`config.mk`:
```
export PLATFORM = asap7
export DESIGN_NAME = video_timing
export DESIGN_NICKNAME = d
export VERILOG_FILES = /design/src/rtl/video_timing.sv
export SDC_FILE = /design/constraint.sdc
export NUM_CORES = 1
export LEC_CHECK = 0
export BUFFER_PORTS_ARGS = -buffer_cell BUFx3_ASAP7_75t_R
export CORE_MARGIN = 1
export CORE_UTILIZATION = 40
export CORNER = TC
export CTS_CLUSTER_SIZE = 12
export DETAILED_ROUTE_END_ITERATION = 10
export SYNTH_ARGS = -nofsm -noshare
export SYNTH_HDL_FRONTEND = slang
export SYNTH_SLANG_ARGS = --single-unit
```
`constraint.sdc`:
```
# times in ps, capacitances in fF
create_clock -name video_clk_pix -period 500 [get_ports video_clk_pix]
set_clock_uncertainty 20 [all_clocks]
set_input_delay 150 -clock video_clk_pix [delete_from_list [all_inputs] [get_ports video_clk_pix]]
set_output_delay 150 -clock video_clk_pix [all_outputs]
set_load 2 [all_outputs]
```
`src/rtl/video_timing.sv`:
```
// Free-running raster timing generator: signed screen coordinates, syncs, active-video
// enable and line/frame strobes, all registered from the next-state counter values.
module video_timing #(
  parameter int COORDSPC = 16,
  parameter int H_RES    = 1280,
  parameter int H_FP     = 110,
  parameter int H_SYNC   = 40,
  parameter int H_BP     = 220,
  parameter int V_RES    = 720,
  parameter int V_FP     = 5,
  parameter int V_SYNC   = 5,
  parameter int V_BP     = 20,
  parameter bit H_POL    = 1'b1,
  parameter bit V_POL    = 1'b1
) (
  input  logic                       video_clk_pix,
  input  logic                       video_rst,
  output logic signed [COORDSPC-1:0] sx,
  output logic signed [COORDSPC-1:0] sy,
  output logic                       hsync,
  output logic                       vsync,
  output logic                       video_enable,
  output logic                       line_start,
  output logic                       frame_start,
  output logic [15:0]                frame_count
);

  localparam int H_STA_I  = -(H_FP + H_SYNC + H_BP);
  localparam int H_END_I  = H_RES - 1;
  localparam int V_STA_I  = -(V_FP + V_SYNC + V_BP);
  localparam int V_END_I  = V_RES - 1;
  localparam int HS_STA_I = H_STA_I + H_FP;
  localparam int HS_END_I = HS_STA_I + H_SYNC - 1;
  localparam int VS_STA_I = V_STA_I + V_FP;
  localparam int VS_END_I = VS_STA_I + V_SYNC - 1;

  localparam longint C_MIN = -(64'sd1 <<< (COORDSPC - 1));
  localparam longint C_MAX = (64'sd1 <<< (COORDSPC - 1)) - 64'sd1;

  // Refuse to elaborate a raster whose coordinates cannot be represented.
  generate
    if (longint'(H_STA_I) < C_MIN || longint'(H_END_I) > C_MAX) begin : g_h_range_err
      $error("video_timing: horizontal range does not fit in COORDSPC bits");
    end
    if (longint'(V_STA_I) < C_MIN || longint'(V_END_I) > C_MAX) begin : g_v_range_err
      $error("video_timing: vertical range does not fit in COORDSPC bits");
    end
  endgenerate

  localparam logic signed [COORDSPC-1:0] H_STA  = COORDSPC'(H_STA_I);
  localparam logic signed [COORDSPC-1:0] H_END  = COORDSPC'(H_END_I);
  localparam logic signed [COORDSPC-1:0] V_STA  = COORDSPC'(V_STA_I);
  localparam logic signed [COORDSPC-1:0] V_END  = COORDSPC'(V_END_I);
  localparam logic signed [COORDSPC-1:0] HS_STA = COORDSPC'(HS_STA_I);
  localparam logic signed [COORDSPC-1:0] HS_END = COORDSPC'(HS_END_I);
  localparam logic signed [COORDSPC-1:0] VS_STA = COORDSPC'(VS_STA_I);
  localparam logic signed [COORDSPC-1:0] VS_END = COORDSPC'(VS_END_I);
  localparam logic signed [COORDSPC-1:0] C_ONE  = COORDSPC'(1);

  logic signed [COORDSPC-1:0] sx_reg, sx_next;
  logic signed [COORDSPC-1:0] sy_reg, sy_next;
  logic                       hsync_reg, hsync_next;
  logic                       vsync_reg, vsync_next;
  logic                       video_enable_reg, video_enable_next;
  logic                       line_start_reg, line_start_next;
  logic                       frame_start_reg, frame_start_next;
  logic [15:0]                frame_count_reg, frame_count_next;

  // Counter advance; the reset state (H_END, V_END) rolls straight into a new frame.
  always_comb begin
    sx_next = sx_reg + C_ONE;
    sy_next = sy_reg;
    if (sx_reg == H_END) begin
      sx_next = H_STA;
      sy_next = (sy_reg == V_END) ? V_STA : sy_reg + C_ONE;
    end
  end

  // Decode from the next-state coordinates so every flag matches the sx/sy it ships with.
  always_comb begin
    hsync_next        = ((sx_next >= HS_STA) && (sx_next <= HS_END)) ? H_POL : !H_POL;
    vsync_next        = ((sy_next >= VS_STA) && (sy_next <= VS_END)) ? V_POL : !V_POL;
    video_enable_next = !sx_next[COORDSPC-1] && !sy_next[COORDSPC-1];
    line_start_next   = (sx_next == H_STA);
    frame_start_next  = (sx_next == H_STA) && (sy_next == V_STA);
    frame_count_next  = frame_start_next ? frame_count_reg + 16'd1 : frame_count_reg;
  end

  always_ff @(posedge video_clk_pix or posedge video_rst) begin
    if (video_rst) begin
      sx_reg           <= H_END;
      sy_reg           <= V_END;
      hsync_reg        <= !H_POL;
      vsync_reg        <= !V_POL;
      video_enable_reg <= 1'b0;
      line_start_reg   <= 1'b0;
      frame_start_reg  <= 1'b0;
      frame_count_reg  <= 16'hFFFF;
    end else begin
      sx_reg           <= sx_next;
      sy_reg           <= sy_next;
      hsync_reg        <= hsync_next;
      vsync_reg        <= vsync_next;
      video_enable_reg <= video_enable_next;
      line_start_reg   <= line_start_next;
      frame_start_reg  <= frame_start_next;
      frame_count_reg  <= frame_count_next;
    end
  end

  assign sx           = sx_reg;
  assign sy           = sy_reg;
  assign hsync        = hsync_reg;
  assign vsync        = vsync_reg;
  assign video_enable = video_enable_reg;
  assign line_start   = line_start_reg;
  assign frame_start  = frame_start_reg;
  assign frame_count  = frame_count_reg;

endmodule

```
`asap7_excerpts/config.mk`:
```
# Excerpt of asap7/config.mk
# A value set with ?= is a default, which the design's own settings replace.
export DONT_USE_CELLS          = *x1p*_ASAP7* *xp*_ASAP7*
export DONT_USE_CELLS          += SDF* ICG*
export MIN_ROUTING_LAYER       ?= M2
export MIN_CLK_ROUTING_LAYER   ?= M4
export MAX_ROUTING_LAYER       ?= M7
```
`asap7_excerpts/tech.lef`:
```
# Excerpt of asap7/lef/asap7_tech_1x_201209.lef
LAYER M2
  TYPE ROUTING ;
  DIRECTION HORIZONTAL ;
  WIDTH 0.018 ;
  PITCH 0.045 0.036 ;
END M2
LAYER M3
  TYPE ROUTING ;
  DIRECTION VERTICAL ;
  PITCH 0.036 ;
  WIDTH 0.018 ;
END M3
LAYER M4
  TYPE ROUTING ;
  DIRECTION HORIZONTAL ;
  PITCH 0.048 ;
  WIDTH 0.024 ;
END M4
LAYER M5
  TYPE ROUTING ;
  DIRECTION VERTICAL ;
  PITCH 0.048 ;
  WIDTH 0.024 ;
END M5
LAYER M6
  TYPE ROUTING ;
  DIRECTION HORIZONTAL ;
  PITCH 0.064 ;
  WIDTH 0.032 ;
END M6
LAYER M7
  TYPE ROUTING ;
  DIRECTION VERTICAL ;
  PITCH 0.064 ;
  WIDTH 0.032 ;
  TYPE ROUTING ;
  DIRECTION VERTICAL ;
END M7
# Excerpt of asap7/lef/asap7sc7p5t_28_R_1x_220121a.lef
SITE asap7sc7p5t
  CLASS CORE ;
  SIZE 0.054 BY 0.270 ;
END asap7sc7p5t
```
`asap7_excerpts/setRC.tcl`:
```
# Excerpt of asap7/setRC.tcl
# kohm/um and fF/um, for estimates until the routed wires are extracted.
set_layer_rc -layer M2 -resistance 4.62311E-02 -capacitance 1.84542E-01
set_layer_rc -layer M3 -resistance 3.63251E-02 -capacitance 1.53955E-01
set_layer_rc -layer M4 -resistance 2.03083E-02 -capacitance 1.89434E-01
set_layer_rc -layer M5 -resistance 1.93005E-02 -capacitance 1.71593E-01
set_layer_rc -layer M6 -resistance 1.18619E-02 -capacitance 1.76146E-01
set_layer_rc -layer M7 -resistance 1.25311E-02 -capacitance 1.47030E-01
set_wire_rc -signal -resistance 3.23151E-02 -capacitance 1.73323E-01
set_wire_rc -clock -resistance 5.13971E-02 -capacitance 1.44549E-01
```
`asap7_excerpts/cells.lib`:
```
/* Parts of the Liberty data used for synthesis and timing (excerpt, values as in the source). It
   holds, for a selection of cell families, the type with the most total area after synthesis of run
   1. It also covers part of the worst setup path after synthesis of run 1. Delay tables are given
   for some arcs of that path. Further tables are examples, with their first few index points only.
   All files have the units and conditions of the first. Everything else is left out. */
/* asap7/lib/NLDM/asap7sc7p5t_INVBUF_RVT_TT_nldm_220122.lib.gz */
library (asap7sc7p5t_INVBUF_RVT_TT_nldm_211120) {
  delay_model : table_lookup;
  capacitive_load_unit (1,ff);
  leakage_power_unit : "1pW";
  time_unit : "1ps";
  voltage_unit : "1V";
  input_threshold_pct_fall : 50;
  input_threshold_pct_rise : 50;
  nom_temperature : 25;
  nom_voltage : 0.7;
  output_threshold_pct_fall : 50;
  output_threshold_pct_rise : 50;
  slew_lower_threshold_pct_fall : 10;
  slew_lower_threshold_pct_rise : 10;
  slew_upper_threshold_pct_fall : 90;
  slew_upper_threshold_pct_rise : 90;
  operating_conditions (PVT_0P7V_25C) {
    process : 1;
    temperature : 25;
    voltage : 0.7;
  }
  lu_table_template (delay_template_7x7_x1) {
    variable_1 : input_net_transition;
    variable_2 : total_output_net_capacitance;
  }
  cell (BUFx3_ASAP7_75t_R) {
    area : 0.08748;
    pin (Y) {
      direction : output;
      function : "A";
      timing () {
        related_pin : "A";
        timing_sense : positive_unate;
        timing_type : combinational;
        cell_rise (delay_template_7x7_x1) {
          index_1 ("5, 10, 20, 40, 80, 160, 320");
          index_2 ("1.44, 2.88, 5.76, 11.52, 23.04, 46.08, 92.16");
          values ( \
            "15.3359, 17.743, 21.9643, 29.8402, 45.2127, 75.7325, 136.685", \
            "17.108, 19.5031, 23.7218, 31.6066, 46.9681, 77.5072, 138.462", \
            "20.3993, 22.7706, 26.961, 34.7612, 50.1283, 80.6707, 141.619", \
            "25.6271, 28.069, 32.3295, 40.228, 55.5787, 85.9752, 146.954", \
            "32.6833, 35.2581, 39.5581, 47.4627, 62.842, 93.3083, 154.336", \
            "41.9449, 44.8229, 49.3642, 57.2867, 72.6131, 103.187, 164.469", \
            "53.6869, 56.99, 62.0785, 70.2437, 85.4655, 115.86, 176.886" \
          );
        }
      }
    }
    pin (A) {
      direction : input;
      capacitance : 0.62959;
    }
  }
  cell (INVx1_ASAP7_75t_R) {
    area : 0.04374;
    leakage_power () {
      value : 51.1588;
    }
    pin (Y) {
      direction : output;
      function : "!A";
    }
    pin (A) {
      direction : input;
      capacitance : 0.619928;
    }
  }
}
/* asap7/lib/NLDM/asap7sc7p5t_SEQ_RVT_TT_nldm_220123.lib */
library (asap7sc7p5t_SEQ_RVT_TT_nldm_220123) {
  power_lut_template (passive_power_template_7x1) {
    variable_1 : input_transition_time;
  }
  cell (DFFASRHQNx1_ASAP7_75t_R) {
    area : 0.37908;
    leakage_power () {
      value : 288.555;
    }
    pin (QN) {
      direction : output;
      function : "IQN";
    }
    pin (CLK) {
      direction : input;
      capacitance : 0.462899;
      internal_power () {
        when : "(!D * !RESETN * !SETN * !QN)";
        rise_power (passive_power_template_7x1) {
          index_1 ("5, 10, 20");
          values ( \
            "0.267014, 0.264108, 0.259228" \
          );
        }
      }
    }
    pin (D) {
      direction : input;
      capacitance : 0.561679;
    }
    pin (RESETN) {
      direction : input;
      capacitance : 0.73979;
    }
    pin (SETN) {
      direction : input;
      capacitance : 1.07945;
    }
    ff (IQN,IQNN) {
      clear : "!SETN";
      clocked_on : "CLK";
      next_state : "!D";
      preset : "!RESETN";
    }
  }
}
/* asap7/lib/NLDM/asap7sc7p5t_SIMPLE_RVT_TT_nldm_211120.lib.gz */
library (asap7sc7p5t_SIMPLE_RVT_TT_nldm_211120) {
  lu_table_template (delay_template_7x7_x1) {
    variable_1 : input_net_transition;
    variable_2 : total_output_net_capacitance;
  }
  cell (OR4x2_ASAP7_75t_R) {
    area : 0.11664;
    pin (Y) {
      direction : output;
      function : "(A) + (B) + (C) + (D)";
      timing () {
        related_pin : "C";
        timing_sense : positive_unate;
        timing_type : combinational;
        cell_fall (delay_template_7x7_x1) {
          index_1 ("5, 10, 20, 40, 80, 160, 320");
          index_2 ("1.44, 2.88, 5.76, 11.52, 23.04, 46.08, 92.16");
          values ( \
            "44.7413, 49.4494, 56.8779, 68.85, 89.5231, 127.888, 203.012", \
            "45.8461, 50.5605, 57.9563, 69.9492, 90.625, 128.997, 204.112", \
            "47.8469, 52.5477, 59.9689, 71.9651, 92.6426, 131.021, 206.156", \
            "51.6938, 56.399, 63.8025, 75.8111, 96.4744, 134.856, 209.976", \
            "58.6357, 63.4985, 71.0596, 83.1604, 103.912, 142.257, 217.397", \
            "69.1344, 74.1468, 81.9923, 94.4031, 115.527, 154.261, 229.471", \
            "85.9648, 91.3487, 99.5833, 112.574, 134.022, 172.977, 248.515" \
          );
        }
      }
    }
    pin (A) {
      direction : input;
      capacitance : 0.594252;
    }
    pin (B) {
      direction : input;
      capacitance : 0.551577;
    }
    pin (C) {
      direction : input;
      capacitance : 0.548324;
    }
    pin (D) {
      direction : input;
      capacitance : 0.565738;
    }
  }
  cell (OR5x1_ASAP7_75t_R) {
    area : 0.11664;
    leakage_power () {
      value : 76.8221;
    }
    pin (Y) {
      direction : output;
      function : "(A) + (B) + (C) + (D) + (E)";
    }
    pin (A) {
      direction : input;
      capacitance : 0.516661;
    }
    pin (B) {
      direction : input;
      capacitance : 0.469667;
    }
    pin (C) {
      direction : input;
      capacitance : 0.468006;
    }
    pin (D) {
      direction : input;
      capacitance : 0.468636;
    }
    pin (E) {
      direction : input;
      capacitance : 0.505944;
    }
  }
  cell (XNOR2x1_ASAP7_75t_R) {
    area : 0.17496;
    leakage_power () {
      value : 232.348;
    }
    pin (Y) {
      direction : output;
      function : "(A * B) + (!A * !B)";
    }
    pin (A) {
      direction : input;
      capacitance : 1.51956;
    }
    pin (B) {
      direction : input;
      capacitance : 1.51635;
    }
  }
}
```
# ---- Word-level counts from Yosys, hierarchy flattened
# Index checks and enable logic that the tools add are counted.
dict set report op_classes {
  n_addsub 3
  n_lt_le_gt_ge 4
  eq_ne 4
  n_mux 5
  reduce_logical 6
}
# op n
set ops {}
lappend ops {{$mux 16} 3}
lappend ops {{$add 16x2->16 const B} 2}
lappend ops {{$add 16x1->16 const B} 1}
lappend ops {{$eq 16x10->1 const B} 1}
lappend ops {{$eq 16x11->1 const B} 1}
lappend ops {{$eq 16x12->1 const B} 1}
lappend ops {{$eq 16x6->1 const B} 1}
lappend ops {{$ge 16x10->1 const B} 1}
lappend ops {{$ge 16x6->1 const B} 1}
lappend ops {{$le 16x6->1 const B} 1}
lappend ops {{$le 16x9->1 const B} 1}
lappend ops {{$logic_and 1x1->1} 4}
lappend ops {{$logic_not 1->1} 2}
lappend ops {{$mux 1} 2}
dict set report word_totals {
  regBits 53
  in_bits 2
  output_inout_bits 53
  word_cells 30
}

# ---- Depth between registers and ports, before layout
# Gate-level depths: netlist of run 1.
dict set report logic_depth {
  depth_word 6
  ltp_mapped 10
  mapped_depth_nobuf 9
}

# ---- Worst setup path before layout of run 1
# OpenSTA, ideal clock, no wires.
dict set report synth_timing {
  path_kind {reg2reg}
  start {register sx_reg[3], in the netlist sx[3]}
  end {register frame_count_reg[6], in the netlist frame_count[6]}
  setup_time_ps 28.7
  arrival_ps 387.2
  required_ps 451.3
  setup_slack_ps 64.2
  path_stages_with_launch 10
  path_buffers 2
  period_less_slack_ps 435.8
  cell_sequence {DFFASRHQNx1 -> OR5x1 -> BUFx6f -> NOR2x1 -> BUFx3 -> AND5x1 -> NOR3x1 -> OR4x2 -> OR5x1 -> XNOR2x1}
}
dict set report synth_between {
  elab_chain_len 4
  elab_cells_between_ends 7
  cone_classes {add/sub: 1; eq/ne: 3; mux: 2; reduce/logical: 1}
}
# item line_no
set synth_rtl {}
lappend synth_rtl {{start, declared} 60} ;# logic signed [COORDSPC-1:0] sx_reg, sx_next;
lappend synth_rtl {{start signal, assigned} 100} ;# sx_reg <= sx_next;
lappend synth_rtl {{$add 16x2->16 / $eq 16x12->1 (equally long branches)} {71, 73}}
lappend synth_rtl {{$mux 16} 73} ;# if (sx_reg == H_END) begin
lappend synth_rtl {{$eq 16x10->1 / $eq 16x6->1 (equally long branches)} 85} ;# frame_start_next = (sx_next == H_STA) && (sy_next == V_STA);
lappend synth_rtl {{$logic_and 1x1->1 (*)} 85}
lappend synth_rtl {{end signal, assigned} 107} ;# frame_count_reg <= frame_count_next;
lappend synth_rtl {{end, declared} 67} ;# logic [15:0] frame_count_reg, frame_count_next;
# Every way passes the cells marked *; elsewhere a longest branch is shown, timed or not.
# A chain may end at the register's enable or synchronous reset.

# ---- Final worst setup path of run 1
dict set report layout_timing {
  start {register sy_reg[2], in the netlist sy[2]}
  end {register frame_count_reg[12], in the netlist frame_count[12]}
}
dict set report layout_between {
  elab_chain_len 5
  elab_cells_between_ends 6
  cone_classes {add/sub: 1; eq/ne: 2; mux: 2; reduce/logical: 1}
}
# item line_no
set layout_rtl {}
lappend layout_rtl {{start, declared} 61} ;# logic signed [COORDSPC-1:0] sy_reg, sy_next;
lappend layout_rtl {{start signal, assigned} 101} ;# sy_reg <= sy_next;
lappend layout_rtl {{$add 16x2->16 / $eq 16x11->1 (equally long branches)} 75} ;# sy_next = (sy_reg == V_END) ? V_STA : sy_reg + C_ONE;
lappend layout_rtl {{$mux 16} 75}
lappend layout_rtl {{$mux 16 (*)} 73}
lappend layout_rtl {{$eq 16x6->1 (*)} 85}
lappend layout_rtl {{$logic_and 1x1->1 (*)} 85}
# Marked as above.

# ---- Use of the excerpt's cells after synthesis of run 1
# cell n total_area_um2
set synth_cells_by_type {}
lappend synth_cells_by_type {DFFASRHQNx1 53 20.091}
lappend synth_cells_by_type {XNOR2x1 16 2.799}
lappend synth_cells_by_type {INVx1 60 2.624}
lappend synth_cells_by_type {OR5x1 19 2.216}
lappend synth_cells_by_type {OR4x2 2 0.233}
lappend synth_cells_by_type {BUFx3 2 0.175}
lappend synth_cells_by_type {{other types (29)} 182 20.237}
lappend synth_cells_by_type {{all cells} 334 48.376}

# ---- Slew, load and delay along the worst setup path after synthesis of run 1
# OpenSTA, ideal clock, no wires.
dict set report synth_launch {
  path_kind {reg2reg}
  launch_clock_arrival_ps 0.0
}
# cell arc edges in_slew_ps fanout load_cap_fF cell_delay_ps out_arrival_ps
set synth_path_arcs {}
lappend synth_path_arcs {DFFASRHQNx1 {CLK -> QN} {rise -> fall} 0.0 5 3.44 68.1 68.1}
lappend synth_path_arcs {OR5x1 {D -> Y} {fall -> fall} 41.8 1 1.20 54.7 122.8}
lappend synth_path_arcs {BUFx6f {A -> Y} {fall -> fall} 20.1 9 7.72 24.8 147.6}
lappend synth_path_arcs {NOR2x1 {A -> Y} {fall -> rise} 13.6 7 3.74 24.0 171.6}
lappend synth_path_arcs {BUFx3 {A -> Y} {rise -> rise} 41.4 10 6.51 33.6 205.2}
lappend synth_path_arcs {AND5x1 {A -> Y} {rise -> rise} 23.8 2 1.91 43.7 248.9}
lappend synth_path_arcs {NOR3x1 {A -> Y} {rise -> fall} 26.9 1 0.55 13.6 262.6}
lappend synth_path_arcs {OR4x2 {C -> Y} {fall -> fall} 16.3 10 4.72 56.6 319.1}
lappend synth_path_arcs {OR5x1 {D -> Y} {fall -> fall} 29.0 1 1.52 54.4 373.5}
lappend synth_path_arcs {XNOR2x1 {B -> Y} {fall -> rise} 22.2 1 0.56 13.7 387.1}
dict set report synth_path_end {
  arrival_ps 387.1
  required_ps 451.3
  setup_slack_ps 64.2
}

==> impl_metrics.json, run 1 <==
{
  "crit_type": "reg2reg",
  "hp-start": "frame_count[15]$_DFFE_PP1P_",
  "antenna_cells": 0,
  "die_area_um2": 169,
  "p_leak_nw": 51.5,
  "status": "finished clean",
  "cp.required_ps": 521,
  "reg2regPathDepth": 7,
  "filler_cell_count": 610,
  "viasPerCell": 6.73,
  "path_clk_slew_ps": 28,
  "post_drt_wl_per_cell_um": 1.95,
  "postSynthAreaPerCell_um2": 0.145,
  "max-clock-path-buffers": 2,
  "grt_pass1_vias": 3278,
  "drtAntennaViolNets": 0,
  "peakVddDrop_mv": 1.56,
  "async_flop_share_pct": 100,
  "rsz0062_at_grt": "false",
  "crit_path_max_fanout": 10,
  "yosysMostFrequentCell": "INVx1",
  "synthTopCellsByCount": "60 x INVx1, 53 x DFFASRHQNx1, 19 x OR5x1",
  "rows": 40,
  "hold_path_end": "frame_count[15]$_DFFE_PP1P_",
  "drt_pass1_iterations": 4,
  "power_density_nw_per_um2": 2390,
  "cts_buffers": 5,
  "max_slew_margin_pct": 62.3,
  "ioPinCount": 55,
  "area_growth_pct": 21.6,
  "drv_cap": 0,
  "synth.largest_area_cell": "DFFASRHQNx1",
  "cts_htree_levels": 2,
  "cts_hold_buf": 0,
  "synthFlopType": "DFFASRHQNx1",
  "fin_crit_sh_pct": 92.2,
  "slew_viol_final": 0,
  "fin_crit_ps": 461,
  "drt_iter0_markers": 54,
  "syn-cell-area_um2": 48.4,
  "reg2reg_from": "sy[2]$_DFF_PP1_",
  "yosysWarnings": 1,
  "ctsResizeCount": 0,
  "worst_setup_path_start_kind": "register",
  "yosys.area.top_type_share_pct": 41.5,
  "grt_use_total_pct": 7.68,
  "gp_congestion": 0.608,
  "critPathCaptureType": "register",
  "port_buffers": 54,
  "finalHoldViolCount": 0,
  "multi_input_area_um2": 24.4,
  "fin_nets": 453,
  "min_path_cells": 1,
  "cts_setup_buffers": 0,
  "hp-class": "reg2reg",
  "rrSetupSlack_ps": 39,
  "grt.overflow.total": 0,
  "core_um2": 118,
  "fp.dieH_um": 13.0,
  "tns_ps": 0,
  "rr_endpoint": "frame_count[12]$_DFFE_PP1P_",
  "grt_max_degree": 37,
  "vias": 3571,
  "ys_types": 35,
  "clk_latency_ps": 59,
  "yosysSeqAreaShare_pct": 41.5,
  "clock.fmax_mhz": 2170,
  "clock_sink_count": 53,
  "start_util_pct": 40.9,
  "drc": 0,
  "cts_tree": "built",
  "setup_viol": 0,
  "worst_pin_slew_ps": 121,
  "syn_inst": 334,
  "arrival_ps": 482,
  "register_area_um2": 20.1,
  "die_w_um": 13.0,
  "clock-root-buffer": "BUFx4",
  "dpl.hpwl_um": 806,
  "post-route-util_pct": 49.7,
  "wl_mm": 1.04,
  "ys_seq_elements": 53,
  "drive_gt1_share_pct": 31.0,
  "synth.top_cells.by_area": "DFFASRHQNx1 42%, XNOR2x1 5.8%, INVx1 5.4%",
  "grt_pass1_wl_mm": 1.66
}
[layout make-up]
class / instances / share of cell area, %
Inverter: 63 / 4.78
Timing Repair Buffer: 69 / 10.4
Tie cell: 53 / 3.94
Clock buffer: 6 / 1.17
Multi-Input combinational cell: 206 / 41.5
Sequential cell: 53 / 34.2
Tap cell: 80 / 3.97
Clock inverter: 1 / 0.149
[cells in the final DEF (no fill, tap or decap), types with 11 or more instances in the layout]
cell type,n
NOR2x1,11
AND4x1,12
INVx1,59
OR4x1,14
OR3x1,14
XNOR2x2,15
AO21x1,11
BUFx3,68
XNOR2x1,16
TIEHIx1,53
OR2x2,12
DFFASRHQNx1,53
NAND2x1,12
AND5x1,12
OR5x1,19
[cells by family (layout without fill, tap and decap cells)]
family	count (synthesis)	in the layout	synth area share, %
buffers and inverters	74	139	7.96
flip-flops	53	53	41.5
AND/OR/NAND/NOR	133	133	28.8
XOR/XNOR	31	31	10.8
AO/OA/AOI/OAI	42	42	10.8
other	1	53	0.0904
[per-stage QoR]
step | hold slack, ps | setup WS (ps) | instances | power (W) | area (um2)
6_report | 37.2 | 38.8 | 531 | 0.000141 | 58.8
2_1_floorplan | 37.1 | 64.2 | 386 | 0.0000772 | 50.7
3_5_place_dp | 39.2 | 43.9 | 524 | 0.0000783 | 58.0
3_3_place_gp | 38.8 | 48.5 | 524 | 0.0000783 | 58.0
5_1_grt | 39.7 | 29.6 | 531 | 0.000147 | 58.8
4_1_cts | 38.1 | 45.5 | 531 | 0.000143 | 58.8
[how the worst max path moves through the flow]
stage	start	endpoint	cells after the start
global placement	sy[2]$_DFF_PP1_	frame_count[1]$_DFFE_PP1P_	7
floorplan	sx[3]$_DFF_PP1_	frame_count[6]$_DFFE_PP1P_	9
detailed placement	sy[2]$_DFF_PP1_	frame_count[1]$_DFFE_PP1P_	7
CTS	sy[2]$_DFF_PP1_	frame_count[12]$_DFFE_PP1P_	7
global route	sx[12]$_DFF_PP0_	frame_count[3]$_DFFE_PP1P_	7
finish	sy[2]$_DFF_PP1_	frame_count[12]$_DFFE_PP1P_	7
[worst max-delay path: stages, from the launching register on]
cell	delay, ps
DFFASRHQNx1	78
OR4x1	68
BUFx3	37
OR5x1	60
OA21x2	31
OR5x1	72
OR5x1	58
XNOR2x1	15
[where the power goes]
| part | total, W | internal (W) | switching, W |
|---|---|---|---|
| Combinational | 0.00000596 | 0.000000468 | 0.00000545 |
| Sequential | 0.0000699 | 0.0000699 | 0 |
| Clock | 0.0000648 | 0.0000260 | 0.0000388 |
| Total | 0.000141 | 0.0000963 | 0.0000443 |
[metal layers]
| layer | GRT usage, % | vias up | part of all wire [%] | wire length [um] |
|---|---|---|---|---|
| M5 | 2.05 | 0 | 2.9 | 30 |
| M3 | 16.0 | 211 | 51 | 529 |
| M6 | 0 | 0 | 0 | 0 |
| M1 | - | 1325 | - | - |
| M7 | 0 | - | 0 | 0 |
| M2 | 17.0 | 1997 | 37 | 386 |
| M4 | 2.39 | 38 | 8.6 | 89 |
Note: power is estimated with default switching activity, not from simulation.
==> inputs of run 2 (changes only) <==
Settings changed: ABC_AREA from default to 1, RECOVER_POWER from default to 25.
==> impl_metrics.json, run 2 <==
{
  "arrival_ps": 496,
  "cts_htree_levels": 2,
  "vias": 4265,
  "placed_area_um2": 71.6,
  "hp-start": "frame_count[7]$_DFFE_PP1P_",
  "drt_iter0_markers": 105,
  "syn-cell-area_um2": 63.2,
  "hold_path_end": "frame_count[7]$_DFFE_PP1P_",
  "yosysWarnings": 1,
  "reg2regPathDepth": 12,
  "synthFlopType": "DFFASRHQNx1",
  "grt_use_total_pct": 7.39,
  "crit_type": "reg2reg",
  "final_common_cell": "NOR2x1",
  "cts_tree": "built",
  "rows": 46,
  "yosysMostFrequentCell": "NOR2x1",
  "antenna_cells": 0,
  "clock-root-buffer": "BUFx4",
  "wl_mm": 1.24,
  "dpl.hpwl_um": 982,
  "setup_viol": 0,
  "slew_viol_final": 0,
  "async_flop_share_pct": 100,
  "worst_pin_slew_ps": 286,
  "clk_latency_ps": 60,
  "clock.fmax_mhz": 2110,
  "p_leak_nw": 62.3,
  "ctsResizeCount": 0,
  "area_growth_pct": 14.4,
  "synth.top_cells.by_area": "DFFASRHQNx1 32%, NOR2x1 11%, OAI21x1 10%",
  "multi_input_area_um2": 36.9,
  "reg2reg_from": "sx[1]$_DFF_PP1_",
  "filler_cell_count": 835,
  "cts_buffers": 5,
  "path_clk_slew_ps": 28,
  "grt_pass1_vias": 4006,
  "fin_crit_ps": 475,
  "port_buffers": 54,
  "power_density_nw_per_um2": 1960,
  "design_area_um2": 72.3,
  "fin_nets": 603,
  "postSynthAreaPerCell_um2": 0.128,
  "gp_congestion": 0.564,
  "finalHoldViolCount": 0,
  "yosysSeqAreaShare_pct": 31.8,
  "synthTopCellsByCount": "81 x NOR2x1, 76 x INVx1, 63 x NAND2x1",
  "layout_common_cells": "81 x NOR2x1, 76 x INVx1, 63 x NAND2x1, 58 x BUFx3, 56 x OAI21x1",
  "drtAntennaViolNets": 0,
  "drt_pass1_iterations": 2,
  "tns_ps": 0,
  "grt_max_degree": 28,
  "rsz0062_at_grt": "false",
  "dr_wl_m3_um": 592,
  "synth.largest_area_cell": "DFFASRHQNx1",
  "wl_m2_um": 531,
  "grt_pass1_wl_mm": 2.00,
  "worst_setup_path_start_kind": "register",
  "cts_setup_buffers": 0,
  "die_area_um2": 212,
  "drv_cap": 0,
  "drc": 0,
  "max_slew_margin_pct": 10.7,
  "post_drt_wl_per_cell_um": 1.79,
  "hp-class": "reg2reg",
  "die_w_um": 14.6,
  "clock_sink_count": 53,
  "yosys.area.top_type_share_pct": 31.8,
  "rr_endpoint": "frame_count[3]$_DFFE_PP1P_",
  "start_util_pct": 40.6,
  "max-clock-path-buffers": 2,
  "ioPinCount": 55,
  "drive_gt1_share_pct": 26.1,
  "ys_types": 28,
  "ys_seq_elements": 53,
  "fp.dieH_um": 14.6,
  "syn_inst": 493,
  "min_path_cells": 3,
  "cts_hold_buf": 0,
  "critPathCaptureType": "register",
  "viasPerCell": 6.15,
  "grt.overflow.total": 0,
  "peakVddDrop_mv": 1.08,
  "core_um2": 156,
  "rrSetupSlack_ps": 25,
  "status": "finished clean",
  "fin_crit_sh_pct": 94.9,
  "cp.required_ps": 521,
  "register_area_um2": 20.1,
  "crit_path_max_fanout": 22,
  "routed-wl-m4_um": 83
}
## run 2: changes by cell type after synthesis, sizes merged, moves of 13 or more
cell	change
AND2	+19
AND5	-14
AOI21	+22
INV	+24
NAND2	+60
NOR2	+80
OAI21	+50
OR2	-13
OR4	-16
OR5	-19
XNOR2	-29
XOR2	+27
## run 2: layer usage
layer	share of wire, %	GRT usage [%]	up-vias
M4	6.7	2.08	32
M7	0	0	-
M6	0	0	0
M2	43	17.8	2381
M3	48	14.4	190
M5	2.4	1.73	0
M1	-	-	1662
## run 2: worst max path at each step
stage / start / to / slack, ps / cells after the start
6_report: sx[1]$_DFF_PP1_ / frame_count[3]$_DFFE_PP1P_ / 25 / 12
5_1_grt: sx[1]$_DFF_PP1_ / frame_count[9]$_DFFE_PP1P_ / 5 / 12
4_1_cts: sx[1]$_DFF_PP1_ / frame_count[0]$_DFFE_PP1P_ / 27 / 12
3_5_place_dp: sx[1]$_DFF_PP1_ / frame_count[0]$_DFFE_PP1P_ / 27 / 12
3_3_place_gp: sx[1]$_DFF_PP1_ / frame_count[0]$_DFFE_PP1P_ / 36 / 12
2_1_floorplan: sx[0]$_DFF_PP1_ / frame_count[5]$_DFFE_PP1P_ / 73 / 15
## run 2: layout make-up
type / instances / area share [%]
Tap cell: 92 / 3.71
Tie cell: 53 / 3.21
Clock buffer: 7 / 1.05
Inverter: 87 / 5.51
Multi-Input combinational cell: 338 / 51.0
Timing Repair Buffer: 63 / 7.72
Sequential cell: 53 / 27.8
## run 2: critical path: stages, from the launching register on
cell and delay, ps:
DFFASRHQNx1 85, NOR2x2 30, AND2x2 31, NAND2x1 18
NOR2x2 59, NOR2x1 35, AOI21x1 26, NOR2x2 17
NAND2x2 18, NOR2x2 17, NAND2x2 52, OAI21x1 23
OAI21x1 12
## run 2: logic make-up after synthesis
kind of cell | after synthesis | synth area share [%]
flip-flops | 53 | 31.8
buffers and inverters | 101 | 9.80
other | 1 | 0.0692
AO/OA/AOI/OAI | 91 | 16.6
XOR/XNOR | 29 | 7.36
AND/OR/NAND/NOR | 218 | 34.4
## run 2: through the flow
| step | setup WS (ps) | std cells | util [%] | hold slack (ps) | power, W |
|---|---|---|---|---|---|
| 5_1_grt | 5.27 | 693 | 46.5 | 55.1 | 0.000147 |
| 4_1_cts | 26.7 | 693 | 46.5 | 52.0 | 0.000143 |
| 3_3_place_gp | 36.4 | 686 | 46.0 | 51.8 | 0.0000783 |
| 6_report | 25.3 | 693 | 46.5 | 51.6 | 0.000141 |
| 3_5_place_dp | 26.6 | 686 | 46.0 | 52.9 | 0.0000783 |
| 2_1_floorplan | 72.6 | 545 | - | 42.2 | 0.0000772 |
## run 2: where the power goes
| part | switching (W) | internal [W] | leakage [nW] |
|---|---|---|---|
| clock network | 0.0000388 | 0.0000269 | 0.904 |
| logic | 0.00000542 | 0.000000240 | 53.7 |
| registers | 0 | 0.0000699 | 7.71 |
| total | 0.0000442 | 0.0000971 | 62.3 |
==> inputs of run 3 (changes only) <==
Settings changed: CORE_UTILIZATION 40 to 30, CTS_CLUSTER_SIZE 12 to 28.
==> impl_metrics.json, run 3 (same netlist as run 2, synthesis figures left out) <==
{
  "fin_crit_sh_pct": 95.4,
  "slowest_stage": "DFFASRHQNx1",
  "cts_buffers": 5,
  "m4_usage_pct": 2.05,
  "worst_pin_slew_ps": 219,
  "rrSetupSlack_ps": 23,
  "fp.dieH_um": 16.5,
  "max-clock-path-buffers": 2,
  "share_seq_of_total_power_pct": 49.9,
  "vias": 4278,
  "use_m3_pct": 11.8,
  "placed_area_um2": 71.8,
  "gp_congestion": 0.600,
  "design_area_um2": 73.4,
  "clock.fmax_mhz": 2100,
  "use_m2_pct": 13.1,
  "drt_iter0_markers": 83,
  "clock-root-buffer": "BUFx4",
  "core_um2": 207,
  "crit_type": "reg2reg",
  "rows": 53,
  "drt_pass1_iterations": 3,
  "power_density_nw_per_um2": 1910,
  "p_int_w": 0.0000907,
  "gr-max-usage-layer": "M2",
  "clock_sink_count": 53,
  "drtAntennaViolNets": 0,
  "ioPinCount": 55,
  "cpLargestDelayFamily": "simple AND/OR/NAND/NOR gates",
  "layout_common_cells": "81 x NOR2x1, 76 x INVx1, 71 x BUFx3, 63 x NAND2x1, 56 x OAI21x1",
  "tns_ps": 0,
  "wl_mm": 1.27,
  "path_cells": "NOR2x2, NAND2x1, NOR2x2, NAND2x2, OAI21x1, NAND2x1, NOR2x1, NAND2x1, NOR2x1, NAND2x2, OAI21x1, OAI21x1",
  "start_util_pct": 30.5,
  "grt_pass1_vias": 4016,
  "path_clk_slew_ps": 32,
  "die_w_um": 16.5,
  "area_growth_pct": 16.1,
  "slowest_delay_ps": 83,
  "fin_crit_ps": 477,
  "port_buffers": 54,
  "crit_path_max_fanout": 19,
  "final_common_cell": "NOR2x1",
  "finalHoldViolCount": 0,
  "peakVddDrop_mv": 0.943,
  "power_switching_w": 0.0000492,
  "viasPerCell": 5.97,
  "fin_nets": 613,
  "die_area_um2": 273,
  "cp.required_ps": 521,
  "combPwrFrac_pct": 4.2,
  "hp-class": "reg2reg",
  "setup_viol": 0,
  "timing.hold.ws_ps": 43.4,
  "antenna_cells": 0,
  "post_drt_wl_per_cell_um": 1.77,
  "drv_cap": 0,
  "path_buf_inv": 0,
  "arrival_ps": 498,
  "cts_tree": "built",
  "grt_max_degree": 36,
  "cts_htree_levels": 2,
  "switching_share_pct": 35.1,
  "clk_latency_ps": 62,
  "drive_gt1_share_pct": 27.3,
  "cts_hold_buf": 0,
  "grt.overflow.total": 0,
  "p_leak_nw": 63.9,
  "status": "finished clean",
  "grt_use_total_pct": 5.79,
  "drc": 0,
  "dpl.hpwl_mm": 1.01,
  "grt_pass1_wl_mm": 2.00,
  "critPathCaptureType": "register",
  "worst_setup_path_start_kind": "register",
  "clkPwrFrac_pct": 46.0,
  "max_slew_margin_pct": 31.6,
  "slew_viol_final": 0
}
## run 3: power groups by stage
stage	combinational (W)	clock (W)	sequential [W]
after floorplan	0.00000479	0	0.0000724
after global placement	0.00000598	0	0.0000724
after detailed placement	0.00000603	0	0.0000724
after CTS	0.00000603	0.0000660	0.0000698
after global routing	0.00000643	0.0000691	0.0000698
final	0.00000581	0.0000643	0.0000698
## run 3: worst register-to-register path: stages, from the launching register on
cell	delay (ps)
DFFASRHQNx1	83
NOR2x2	32
NAND2x1	24
NOR2x2	27
NAND2x2	63
OAI21x1	34
NAND2x1	25
NOR2x1	21
NAND2x1	19
NOR2x1	17
NAND2x2	50
OAI21x1	30
OAI21x1	11
## run 3: per-stage QoR
step	instances	power, W	setup slack (ps)	util (%)
final	717	0.000140	23.0	35.4
after global routing	717	0.000145	-0.570	35.4
after detailed placement	698	0.0000784	15.3	34.7
after CTS	705	0.000142	11.6	35.0
after floorplan	545	0.0000772	72.6	-
after global placement	698	0.0000784	20.2	34.7
## run 3: cell type report
cell class | count | area [um2]
Fill cell | 1019 | 134
Multi-Input combinational cell | 338 | 36.9
Sequential cell | 53 | 20.1
Timing Repair Buffer | 73 | 6.36
Inverter | 87 | 3.98
Tap cell | 106 | 3.09
Tie cell | 53 | 2.32
Clock buffer | 5 | 0.510
Clock inverter | 2 | 0.190
## run 3: timing repair
| action | in CTS | in global routing |
|---|---|---|
| setup buffers | 0 | 12 |
| gates resized for setup | 0 | 0 |
| setup endpoints to repair | 0 | 16 |
## run 3: worst paths after layout
kind / from / end / cells past startpoint
max: sx[0]$_DFF_PP1_ / frame_count[14]$_DFFE_PP1P_ / 12
min: sx[0]$_DFF_PP1_ / sx[0]$_DFF_PP1_ / 0
max reg2reg: sx[0]$_DFF_PP1_ / frame_count[14]$_DFFE_PP1P_ / 12
min reg2reg: sx[0]$_DFF_PP1_ / sx[0]$_DFF_PP1_ / 0
max in group asynchronous: video_rst / sy[9]$_DFF_PP1_ / 3
min in group asynchronous: video_rst / frame_start$_DFF_PP0_ / 2
## run 3: routing by layer
| layer | part of all wire [%] | wire length (um) | vias to the layer above |
|---|---|---|---|
| M1 | - | - | 1682 |
| M2 | 40 | 511 | 2370 |
| M3 | 50 | 631 | 194 |
| M4 | 7.8 | 99 | 32 |
| M5 | 2.0 | 25 | 0 |
| M6 | 0 | 0 | 0 |
| M7 | 0 | 0 | - |
